## config.mk

```make
export PLATFORM = asap7
export DESIGN_NAME = run_controller
export DESIGN_NICKNAME = d
export VERILOG_FILES = /design/src/rtl/run_controller.sv
export SDC_FILE = /design/constraint.sdc
export NUM_CORES = 1
export LEC_CHECK = 0
export CAP_MARGIN = 20
export CORE_MARGIN = 3
export CORE_UTILIZATION = 45
export CORNER = TC
export CTS_CLUSTER_SIZE = 10
export DETAILED_ROUTE_END_ITERATION = 8
export DONT_BUFFER_PORTS = 1
export GPL_TIMING_DRIVEN = 0
export HOLD_SLACK_MARGIN = 6.0
export REMOVE_ABC_BUFFERS = 1
export SETUP_SLACK_MARGIN = 5.0
export SLEW_MARGIN = 10
export SYNTH_ARGS = -nofsm -noshare
export SYNTH_HDL_FRONTEND = slang
export SYNTH_SLANG_ARGS = --single-unit
```

## constraint.sdc

```tcl
# times in ps, capacitances in fF
create_clock -name clk -period 800 [get_ports clk]
set_clock_uncertainty 20 [all_clocks]
set_input_delay 0 -clock clk [delete_from_list [all_inputs] [get_ports clk]]
set_output_delay 0 -clock clk [all_outputs]
set_load 1 [all_outputs]
```

## src/rtl/run_controller.sv

```systemverilog
// run_controller: load/run sequencer for the multicycle MIPS core.
// It streams a program image into the shared single-port memory while the
// core is held in reset. It then holds reset a few more cycles, runs the core
// until it stops or the cycle budget runs out, and owns the memory port mux.
//
// Loader handshake: a word moves when ld_valid && ld_ready at a rising clk
// edge. ld_ready is a registered flag that is high only in LOAD, so nothing on
// the loader inputs reaches ld_ready combinationally. ld_valid may drop for
// any number of cycles, and ld_data/ld_last are only looked at while ld_valid
// is high.
module run_controller #(
  parameter int MEM_WORDS = 256,
  parameter int RST_HOLD  = 2,
  parameter int TIMEOUT   = 100000,
  parameter int CNT_W     = 32
) (
  input  logic             clk,
  input  logic             reset,
  input  logic             start,
  input  logic             ld_valid,
  input  logic [31:0]      ld_data,
  input  logic             ld_last,
  output logic             ld_ready,
  output logic             cpu_reset,
  input  logic [31:0]      cpu_memadd,
  input  logic [31:0]      cpu_outdata,
  input  logic             cpu_we,
  input  logic             cpu_stop,
  output logic [31:0]      mem_addr,
  output logic [31:0]      mem_wdata,
  output logic             mem_we,
  output logic             busy,
  output logic             done,
  output logic             abort,
  output logic             overflow,
  output logic [CNT_W-1:0] cycle_count,
  output logic [2:0]       dbgState
);

  localparam int PTR_W  = (MEM_WORDS > 1) ? $clog2(MEM_WORDS) : 1;
  localparam int HOLD_W = (RST_HOLD > 1) ? $clog2(RST_HOLD) : 1;
  localparam logic [PTR_W-1:0]  LAST_PTR  = PTR_W'(MEM_WORDS - 1);
  localparam logic [HOLD_W-1:0] HOLD_LAST = HOLD_W'(RST_HOLD - 1);
  localparam logic [CNT_W-1:0]  CNT_LIMIT = CNT_W'(TIMEOUT - 1);

  typedef enum logic [2:0] {
    IDLE  = 3'd0,
    LOAD  = 3'd1,
    HOLD  = 3'd2,
    RUN   = 3'd3,
    HALT  = 3'd4,
    ABORT = 3'd5
  } stateT;

  stateT             state;
  logic [PTR_W-1:0]  ptr;
  logic [HOLD_W-1:0] holdCnt;
  logic              transfer;

  assign transfer = ld_valid && ld_ready;
  assign dbgState = state;

  // Sequencer: state, load pointer, hold timer, run counter and status flags.
  // The status outputs are registered and updated on the same edge as the
  // state change that they describe.
  always_ff @(posedge clk or negedge reset) begin
    if (!reset) begin
      state       <= IDLE;
      ptr         <= '0;
      holdCnt     <= '0;
      overflow    <= 1'b0;
      cycle_count <= '0;
      ld_ready    <= 1'b0;
      cpu_reset   <= 1'b1;
      busy        <= 1'b0;
      done        <= 1'b0;
      abort       <= 1'b0;
    end else begin
      case (state)
        IDLE, HALT, ABORT: begin
          if (start) begin
            state       <= LOAD;
            ptr         <= '0;
            cycle_count <= '0;
            overflow    <= 1'b0;
            done        <= 1'b0;
            abort       <= 1'b0;
            busy        <= 1'b1;
            ld_ready    <= 1'b1;
          end
        end
        LOAD: begin
          if (transfer) begin
            if (ld_last) begin
              state    <= HOLD;
              ld_ready <= 1'b0;
              holdCnt  <= '0;
            end else if (ptr == LAST_PTR) begin
              // Memory is full. The pointer stays on the top word, and every
              // later word is accepted but not written.
              overflow <= 1'b1;
            end else begin
              ptr <= ptr + 1'b1;
            end
          end
        end
        HOLD: begin
          if (holdCnt == HOLD_LAST) begin
            state     <= RUN;
            cpu_reset <= 1'b0;
          end else begin
            holdCnt <= holdCnt + 1'b1;
          end
        end
        RUN: begin
          cycle_count <= cycle_count + 1'b1;
          // A stop on the last budgeted cycle counts as a normal completion.
          if (cpu_stop) begin
            state     <= HALT;
            cpu_reset <= 1'b1;
            busy      <= 1'b0;
            done      <= 1'b1;
          end else if (cycle_count == CNT_LIMIT) begin
            state     <= ABORT;
            cpu_reset <= 1'b1;
            busy      <= 1'b0;
            abort     <= 1'b1;
          end
        end
        default: begin
          state     <= IDLE;
          cpu_reset <= 1'b1;
          ld_ready  <= 1'b0;
          busy      <= 1'b0;
        end
      endcase
    end
  end

  // Memory port mux: the loader drives the port in LOAD, the core drives it in
  // RUN, and the port is parked (no write) in every other state.
  always_comb begin
    mem_addr  = '0;
    mem_wdata = '0;
    mem_we    = 1'b0;
    case (state)
      LOAD: begin
        mem_addr  = 32'(ptr) << 2;
        mem_wdata = ld_data;
        mem_we    = transfer && !overflow;
      end
      RUN: begin
        mem_addr  = cpu_memadd;
        mem_wdata = cpu_outdata;
        mem_we    = cpu_we;
      end
      default: begin
        mem_addr  = '0;
        mem_wdata = '0;
        mem_we    = 1'b0;
      end
    endcase
  end

endmodule

```

==> impl_results.md, run 1 <==
- Status: completed
- Routed vias/inst: 7.658
- Clock slew seen by the registers of the worst setup and hold paths: 29 ps
- RSZ-0062 raised after global routing: no
- Maximum Capacitance Violations: 0
- Vias in the first global route: 4,269
- Cell with the most instances after synthesis: INVx1
- Area Growth Syn to Fin: 25.97%
- Count of cell types in the netlist: 35
- Core Util, Final: 59.82%
- Combinational Power Share: 59.8%
- FFs w/ async S/R, synth: 100.0%
- Worst-Margin Slew: 230.8 ps
- Share of layout cells above drive strength 1: 37.95%
- # hold bufs at CTS: 105
- Post-synth top area share: 36.38%
- Cells after Synth: 411
- Total number of vias: 5,001
- FF-to-FF Start: cycle_count[4]
- Setup TNS: 0 ps
- Sequential area share after synthesis: 36.38%
- Clock Latency Late Sink: 59 ps
- Hold wc startpoint: cpu_outdata[19]
- Synthesized area per cell: 0.1267 um^2
- # resized after CTS: 0
- First-pass GRT wire length: 2635 um
- Clock power frac: 14.0%
- PD cells: 4212 nW/um^2
- Initial Util: 47.49%
- Final Max Slew Viols: 0
- CTS tree: done
- Critical Path RT: 821 ps
- DR pass1 iterations: 4
- Final number of hold-violating endpoints: 0
- Reg2Reg Depth: 5
- DRC Markers: 0
- Fmax: 2.445 GHz
- Switch share: 43.90%
- Overall power: 0.2764 mW
- Leakage: 50.13 nW
- Die Y-Extent: 16.76 um
- # rows: 38
- Routability cong.: 0.5121
- Slew Limit Headroom: 27.87%
- Fillers: 603
- FF-to-FF End: cycle_count[30]
- Chip Width: 16.76 um
- Port Buffers: 0
- Critical path arrival: 430 ps
- DR WL/cell: 2.977 um
- Largest net degree at the start of global routing: 53
- Layout net count: 681
- CORE AREA: 109.7 um^2
- Worst hold endpoint: mem_wdata[19]
- Final WS setup: 391.0 ps
- Die footprint: 280.9 um^2
- Mapped Area: 52.09 um^2
- Flops & latches, synth: 50
- DRT antenna net count: 0
- Power Internal: 0.1550 mW
- YS warnings: 1
- Worst slack at placement: 385.0 ps
- Post-Route WL: 1944 um
- CTS max path bufs: 2
- Period utilization: 51.13%
- CTS H-tree depth: 2
- # Post-CTS Setup Buffers: 0
- Clock Root Buffer: BUFx4
- Boundary Pins: 209
- Total track usage: 7.466%
- Flop-to-flop setup slack: 391 ps
- Worst setup SP type: flop
- Sequential Power Share: 26.2%
- Synth cell count leaders: INVx1 (61), DFFASRHQNx1 (50), AO22x1 (41)
- Hold WS: 5.254 ps
- Setup-failing EPs final: 0
- Crit path capture type: flop
- HPWL Detailed: 1438 um
- Drt first-iter violations: 133
- Hold depth: 1
- Crit path kind: flop to flop
- Total congestion overflow: 0
- Worst VDD drop: 0.003000 V
- Largest fanout on the critical path: 12
- Sink Count: 50
- CP Launch Point: cycle_count[4]
- Worst hold path type: primary input to output pin
- Num CTS Buffers: 5
- Post-synth top area cell: DFFASRHQNx1
- Fin crit period: 409.0 ps
- Top_reg_cell synth: DFFASRHQNx1
- Antenna cell count: 0
- Psw: 0.1213 mW
- Top cells by area, synth: DFFASRHQNx1 (36%), AO22x1 (10%), AO21x1 (5.9%)
==> worst max-delay path by stage <==
stage	endpoint	slack [ps]	depth (start not counted)
finish	cycle_count[30]	391	5
global route	cycle_count[30]	378	5
CTS	mem_wdata[27]	368	4
detailed placement	ptr[2]	385	5
global placement	cycle_count[1]	329	5
floorplan	cycle_count[1]	380	5
==> through the flow <==
| step | cells | area, um^2 |
|---|---|---|
| final | 653 | 65.62 |
| after detailed placement | 516 | 55.24 |
| after CTS | 627 | 63.58 |
| after global routing | 653 | 65.62 |
| after global placement | 513 | 54.69 |
| after floorplan | 437 | 52.47 |
==> layer usage <==
layer  up-vias  wire [um]  share of wire (%)  GRT usage, %
M7           -          0                  0             0
M6           0          0                  0             0
M5           2        278                 14         5.615
M4         173        316                 16         5.519
M3         471        772                 40         12.79
M2        2609        577                 30         13.40
M1        1746          -                  -             -
==> sequential cells by signal, summed over array words and instances, names as in the netlist <==
signal,cells
dbgState,3
cpu_reset,1
overflow,1
ptr,8
busy,1
ld_ready,1
done,1
holdCnt,1
cycle_count,32
abort,1
==> worst max-delay path, stage by stage (launching register included) <==
cell and delay [ps]:
DFFASRHQNx1 80, OR5x1 56, OR5x1 82, OR5x1 85, OR4x1 52, OAI21x1 11
==> logic make-up after synthesis <==
logic type | Yosys count | synth area share (%)
and+or+nand+nor | 144 | 25.64
DFF | 50 | 36.38
buffers and inverters | 85 | 8.620
other | 1 | 0.08396
xor gates and xnor gates | 1 | 0.3079
AOI/OAI and AO/OA | 130 | 28.97
==> placed cells by master (no fill, tap or decap), drive strengths merged <==
master | synthesis | layout
AO221 | 2 | 2
OA21 | 10 | 10
NOR3 | 2 | 2
AO211 | 1 | 1
OR3 | 23 | 23
AND3 | 17 | 17
AOI22 | 2 | 2
NOR2 | 21 | 21
AO32 | 3 | 3
OR4 | 15 | 15
OA211 | 17 | 17
AOI221 | 1 | 1
AND5 | 3 | 3
DFFASRHQN | 50 | 50
OR2 | 13 | 13
INV | 62 | 62
AOI211 | 1 | 1
AND4 | 2 | 2
OAI22 | 5 | 5
AOI21 | 5 | 5
BUF | 23 | 140
NAND2 | 9 | 9
OR5 | 8 | 8
TIEHI | 1 | 50
XNOR2 | 1 | 1
AO21 | 37 | 37
OAI21 | 5 | 5
AND2 | 31 | 31
AO22 | 41 | 41
==> power groups by stage <==
stage / combinational (mW) / sequential, mW / clock [mW]
finish: 0.165 / 0.0725 / 0.0387
global route: 0.175 / 0.0735 / 0.0408
CTS: 0.156 / 0.0725 / 0.0387
detailed placement: 0.126 / 0.0741 / 0
global placement: 0.123 / 0.0738 / 0
floorplan: 0.104 / 0.0722 / 0
==> cell type report <==
class                   count  area, um^2  area share (%)
multi-input cells         275       28.61           43.59
flip-flops and latches     50       18.95           28.88
repair buffers            134       10.25           15.62
inverters                  62       2.726           4.155
well taps                  76       2.216           3.377
tie cells                  50       2.187           3.333
clock buffers               6      0.6853           1.044
(Power assumes the default switching activity.)
==> inputs of run 2 (changes only) <==
clock period = 335 ps   (was 800 ps; I/O delays follow)
==> impl_results.md, run 2 (synthesized netlist as in run 1, its figures left out) <==
- Status: finished, violations left
- Failing checks: negative setup slack
- Final WS setup: -9.818 ps
- Fin crit period: 344.8 ps
- Routability cong.: 0.5121
- Boundary Pins: 209
- DR pass1 iterations: 4
- CTS max path bufs: 2
- Leakage: 52.94 nW
- CORE AREA: 109.7 um^2
- Slowest cell on the critical path: DFFASRHQNx1
- Worst hold path type: primary input to output pin
- Commonest cells after routing, fill and taps aside: BUFx2 (127), INVx1 (60), DFFASRHQNx1 (50), TIEHIx1 (50), AO22x1 (41)
- Buffers plus inverters on the worst setup path: 1
- Die Y-Extent: 16.76 um
- Chip Width: 16.76 um
- Hold wc startpoint: cpu_outdata[19]
- CTS H-tree depth: 2
- Clock Root Buffer: BUFx4
- Clock Latency Late Sink: 59 ps
- Largest Register: cycle_count
- Antenna cell count: 0
- Cell family with most CP delay: simple AND/OR/NAND/NOR gates
- Critical path cell sequence: OR5x1 > OR5x2 > BUFx3 > OR4x1 > OA211x2 > AO21x1
- DR WL/cell: 2.948 um
- Worst setup SP type: flop
- Port Buffers: 0
- Crit path largest cell delay: 66 ps
- Die footprint: 280.9 um^2
- Max reg flops: 32
- Total number of vias: 5,138
- Layout Cells excl Fill: 668
- Commonest non-fill, non-tap cell in the layout: BUFx2
- Fillers: 606
- Routed vias/inst: 7.692
- Dpl cells: 516
- Largest fanout on the critical path: 4
- Overall power: 0.6217 mW
- Critical Path RT: 369 ps
- Hold WS: 4.776 ps
- First-pass GRT wire length: 2690 um
- Period utilization: 102.9%
- CP Launch Point: cycle_count[3]
- Setup TNS: -45.40 ps
- Num CTS Buffers: 5
- Design area: 67.08 um^2
- Worst VDD drop: 0.008989 V
- Area of the multi-input gates: 28.82 um^2
- DRC Markers: 0
- Share of layout cells above drive strength 1: 40.54%
- Final number of hold-violating endpoints: 0
- Area Growth Syn to Fin: 28.77%
- Core Util, Final: 61.15%
- Crit path capture type: flop
- CTS tree: done
- Setup-failing EPs final: 15
- RSZ-0062 raised after global routing: yes
- FF-to-FF Start: cycle_count[3]
- Vias in the first global route: 4,488
- FF/Latch Area: 18.95 um^2
- PD cells: 9267 nW/um^2
- Clock slew seen by the registers of the worst setup and hold paths: 26 ps
- Layout net count: 696
- Fmax: 2.900 GHz
- Total congestion overflow: 0
- Worst slack at placement: -79.96 ps
- Slew Limit Headroom: 26.97%
- HPWL Detailed: 1438 um
- Drt first-iter violations: 105
- Largest net degree at the start of global routing: 53
- Final Max Slew Viols: 0
- DP Area: 55.24 um^2
- Sink Count: 50
- Maximum Capacitance Violations: 0
- Worst-Margin Slew: 233.7 ps
- Critical path arrival: 378 ps
- # rows: 38
- Post-Route WL: 1969 um
- Total track usage: 7.611%
- Crit path kind: flop to flop
- Initial Util: 47.49%
- DRT antenna net count: 0
run 2: cell count changes in the layout (fill, tap and decap cells not counted), sizes merged:
cell  before  now
BUF      140  155
run 2: cell type report:
| class | instances | area share (%) |
|---|---|---|
| Timing Repair Buffer | 149 | 17.11 |
| Tie cell | 50 | 3.260 |
| Multi-Input combinational cell | 275 | 42.97 |
| Inverter | 62 | 4.086 |
| Tap cell | 76 | 3.304 |
| Sequential cell | 50 | 28.25 |
| Clock buffer | 6 | 1.022 |
run 2: worst paths after layout:
| check | to | slack [ps] | cells past startpoint |
|---|---|---|---|
| worst max-delay path | cycle_count[22] | -10 | 6 |
| worst min-delay path | mem_wdata[19] | 5 | 1 |
| worst max register to register | cycle_count[22] | -10 | 6 |
| worst min register to register | busy | 37 | 1 |
| max in group asynchronous | cycle_count[31] | 172 | 8 |
| min in group asynchronous | cpu_reset | 20 | 8 |
run 2: repair_timing:
action	4_1_cts	5_1_grt
pin swaps	13	9
hold buffers	109	18
hold endpoints to repair	136	18
endpoints found under the setup margin	107	84
setup buffers	17	2
gates resized for setup	6	2
run 2: per-layer routing:
| metal | global-route usage, % | wire (um) | vias up |
|---|---|---|---|
| M7 | 0 | 0 | - |
| M6 | 0 | 0 | 0 |
| M5 | 5.980 | 279 | 4 |
| M4 | 5.408 | 321 | 185 |
| M3 | 13.09 | 792 | 527 |
| M2 | 13.57 | 574 | 2646 |
| M1 | - | - | 1776 |
run 2: power breakdown:
group          switching, mW  internal, mW  total (mW)
clock network         0.0550        0.0374      0.0923
registers             0.0173         0.144       0.161
logic                  0.208         0.160       0.368
==> inputs of run 3 (changes only) <==
CORE_ASPECT_RATIO = 1.5   (was not set)
==> impl_results.md, run 3 (synthesized netlist as in run 1, its figures left out) <==
- Total track usage: 7.611%
- # rows: 47
- Worst hold path type: primary input to output pin
- Slowest cell on the critical path: DFFASRHQNx1
- Share of layout cells above drive strength 1: 41.11%
- Worst setup SP type: flop
- Drt first-iter violations: 118
- Status: finished, violations left
- Clock Latency Late Sink: 59 ps
- CTS H-tree depth: 2
- Chip Width: 14.79 um
- Total number of vias: 4,891
- Maximum Capacitance Violations: 0
- Clock Root Buffer: BUFx4
- Core Util, Final: 61.07%
- DR pass1 iterations: 4
- Routability cong.: 0.5241
- Die Y-Extent: 19.18 um
- Final number of hold-violating endpoints: 0
- DP Area: 55.71 um^2
- Clock slew seen by the registers of the worst setup and hold paths: 28 ps
- Setup-failing EPs final: 17
- Total congestion overflow: 0
- HPWL Detailed: 1477 um
- RSZ-0062 raised after global routing: yes
- Dpl cells: 534
- Port Buffers: 0
- Fmax: 2.823 GHz
- Layout Cells excl Fill: 690
- Post-Route WL: 2009 um
- Routed vias/inst: 7.088
- Antenna cell count: 0
- Worst-Margin Slew: 221.0 ps
- Sink Count: 50
- Commonest non-fill, non-tap cell in the layout: BUFx2
- Period utilization: 105.7%
- CTS tree: done
- Vias in the first global route: 4,405
- Critical Path RT: 370 ps
- Crit path kind: flop to flop
- Largest fanout on the critical path: 4
- Largest Register: cycle_count
- Final WS setup: -19.19 ps
- Worst VDD drop: 0.003998 V
- Boundary Pins: 209
- Num CTS Buffers: 5
- Die footprint: 283.5 um^2
- Area Growth Syn to Fin: 30.14%
- Max reg flops: 32
- DRT antenna net count: 0
- PD cells: 9214 nW/um^2
- Crit path capture type: flop
- Largest net degree at the start of global routing: 53
- Setup TNS: -166.0 ps
- DRC Markers: 0
- CORE AREA: 111.0 um^2
- DR WL/cell: 2.912 um
- Slew Limit Headroom: 30.93%
- Initial Util: 46.93%
- Leakage: 53.13 nW
- Critical path arrival: 389 ps
- Worst slack at placement: -81.09 ps
- Final Max Slew Viols: 0
- Design area: 67.80 um^2
- Commonest cells after routing, fill and taps aside: BUFx2 (130), INVx1 (59), DFFASRHQNx1 (50), TIEHIx1 (50), AO22x1 (41)
- Critical path cell sequence: OR5x1 > OR5x2 > BUFx3 > OR4x1 > OA211x2 > AO21x1
- First-pass GRT wire length: 2702 um
- Layout net count: 699
- CTS max path bufs: 2
- Failing checks: negative setup slack
- Crit path largest cell delay: 66 ps
- Fin crit period: 354.2 ps
run 3: cell count changes in the layout (fill, tap and decap cells not counted), sizes merged:
| cell | previous run | this run |
|---|---|---|
| AO21 | 37 | 38 |
| BUF | 155 | 158 |
run 3: per-stage QoR:
stage	hold slack, ps	power, mW
6_report	4.980	0.6247
5_1_grt	6.995	0.6554
4_1_cts	2.940	0.6160
3_5_place_dp	-39.47	0.4785
3_3_place_gp	-39.37	0.4710
2_1_floorplan	-46.67	0.4195
run 3: path summary, 6_finish.rpt:
| kind | startpoint | endpoint | slack [ps] | cells past startpoint |
|---|---|---|---|---|
| setup / recovery | cycle_count[1] | cycle_count[22] | -19 | 6 |
| hold / removal | cpu_outdata[19] | mem_wdata[19] | 5 | 1 |
| setup reg to reg | cycle_count[1] | cycle_count[22] | -19 | 6 |
| hold reg to reg | busy | busy | 37 | 1 |
| max in group asynchronous | reset | cycle_count[0] | 171 | 8 |
| min in group asynchronous | reset | cpu_reset | 24 | 8 |
run 3: area by class of cell:
type | count | area (um^2)
multi-input cells | 276 | 28.87
fillers | 568 | 43.22
inverters | 62 | 2.756
flip-flops and latches | 50 | 18.95
repair buffers | 151 | 11.63
clock buffers | 7 | 0.6561
tie cells | 50 | 2.187
well taps | 94 | 2.741
run 3: layer usage:
| layer | routed length (um) | up-vias | track usage [%] |
|---|---|---|---|
| M1 | - | 1785 | - |
| M2 | 633 | 2587 | 14.19 |
| M3 | 856 | 427 | 14.40 |
| M4 | 384 | 84 | 5.942 |
| M5 | 135 | 4 | 2.962 |
| M6 | 0 | 4 | 0 |
| M7 | 0 | - | 0 |
run 3: what timing repair did:
action	CTS	global route
hold buffers	112	16
gates resized for setup	7	4
gates cloned	0	1
endpoints found under the hold margin	136	16
pin swaps	12	9
setup buffers	13	7
endpoints found under the setup margin	107	71
run 3: worst max-delay path, delay by kind of cell (launching register included):
kind,cells,cell delay (ps)
flops,1,66
compound gates,2,62
buf+inv,1,27
simple gates,3,173
run 3: power by group:
group          leakage [nW]  total, mW  internal [mW]  switching (mW)
Combinational          45.1      0.373          0.162           0.211
Sequential             7.34      0.161          0.144          0.0177
Clock                 0.733     0.0901         0.0332          0.0569
Total                  53.1      0.625          0.339           0.285
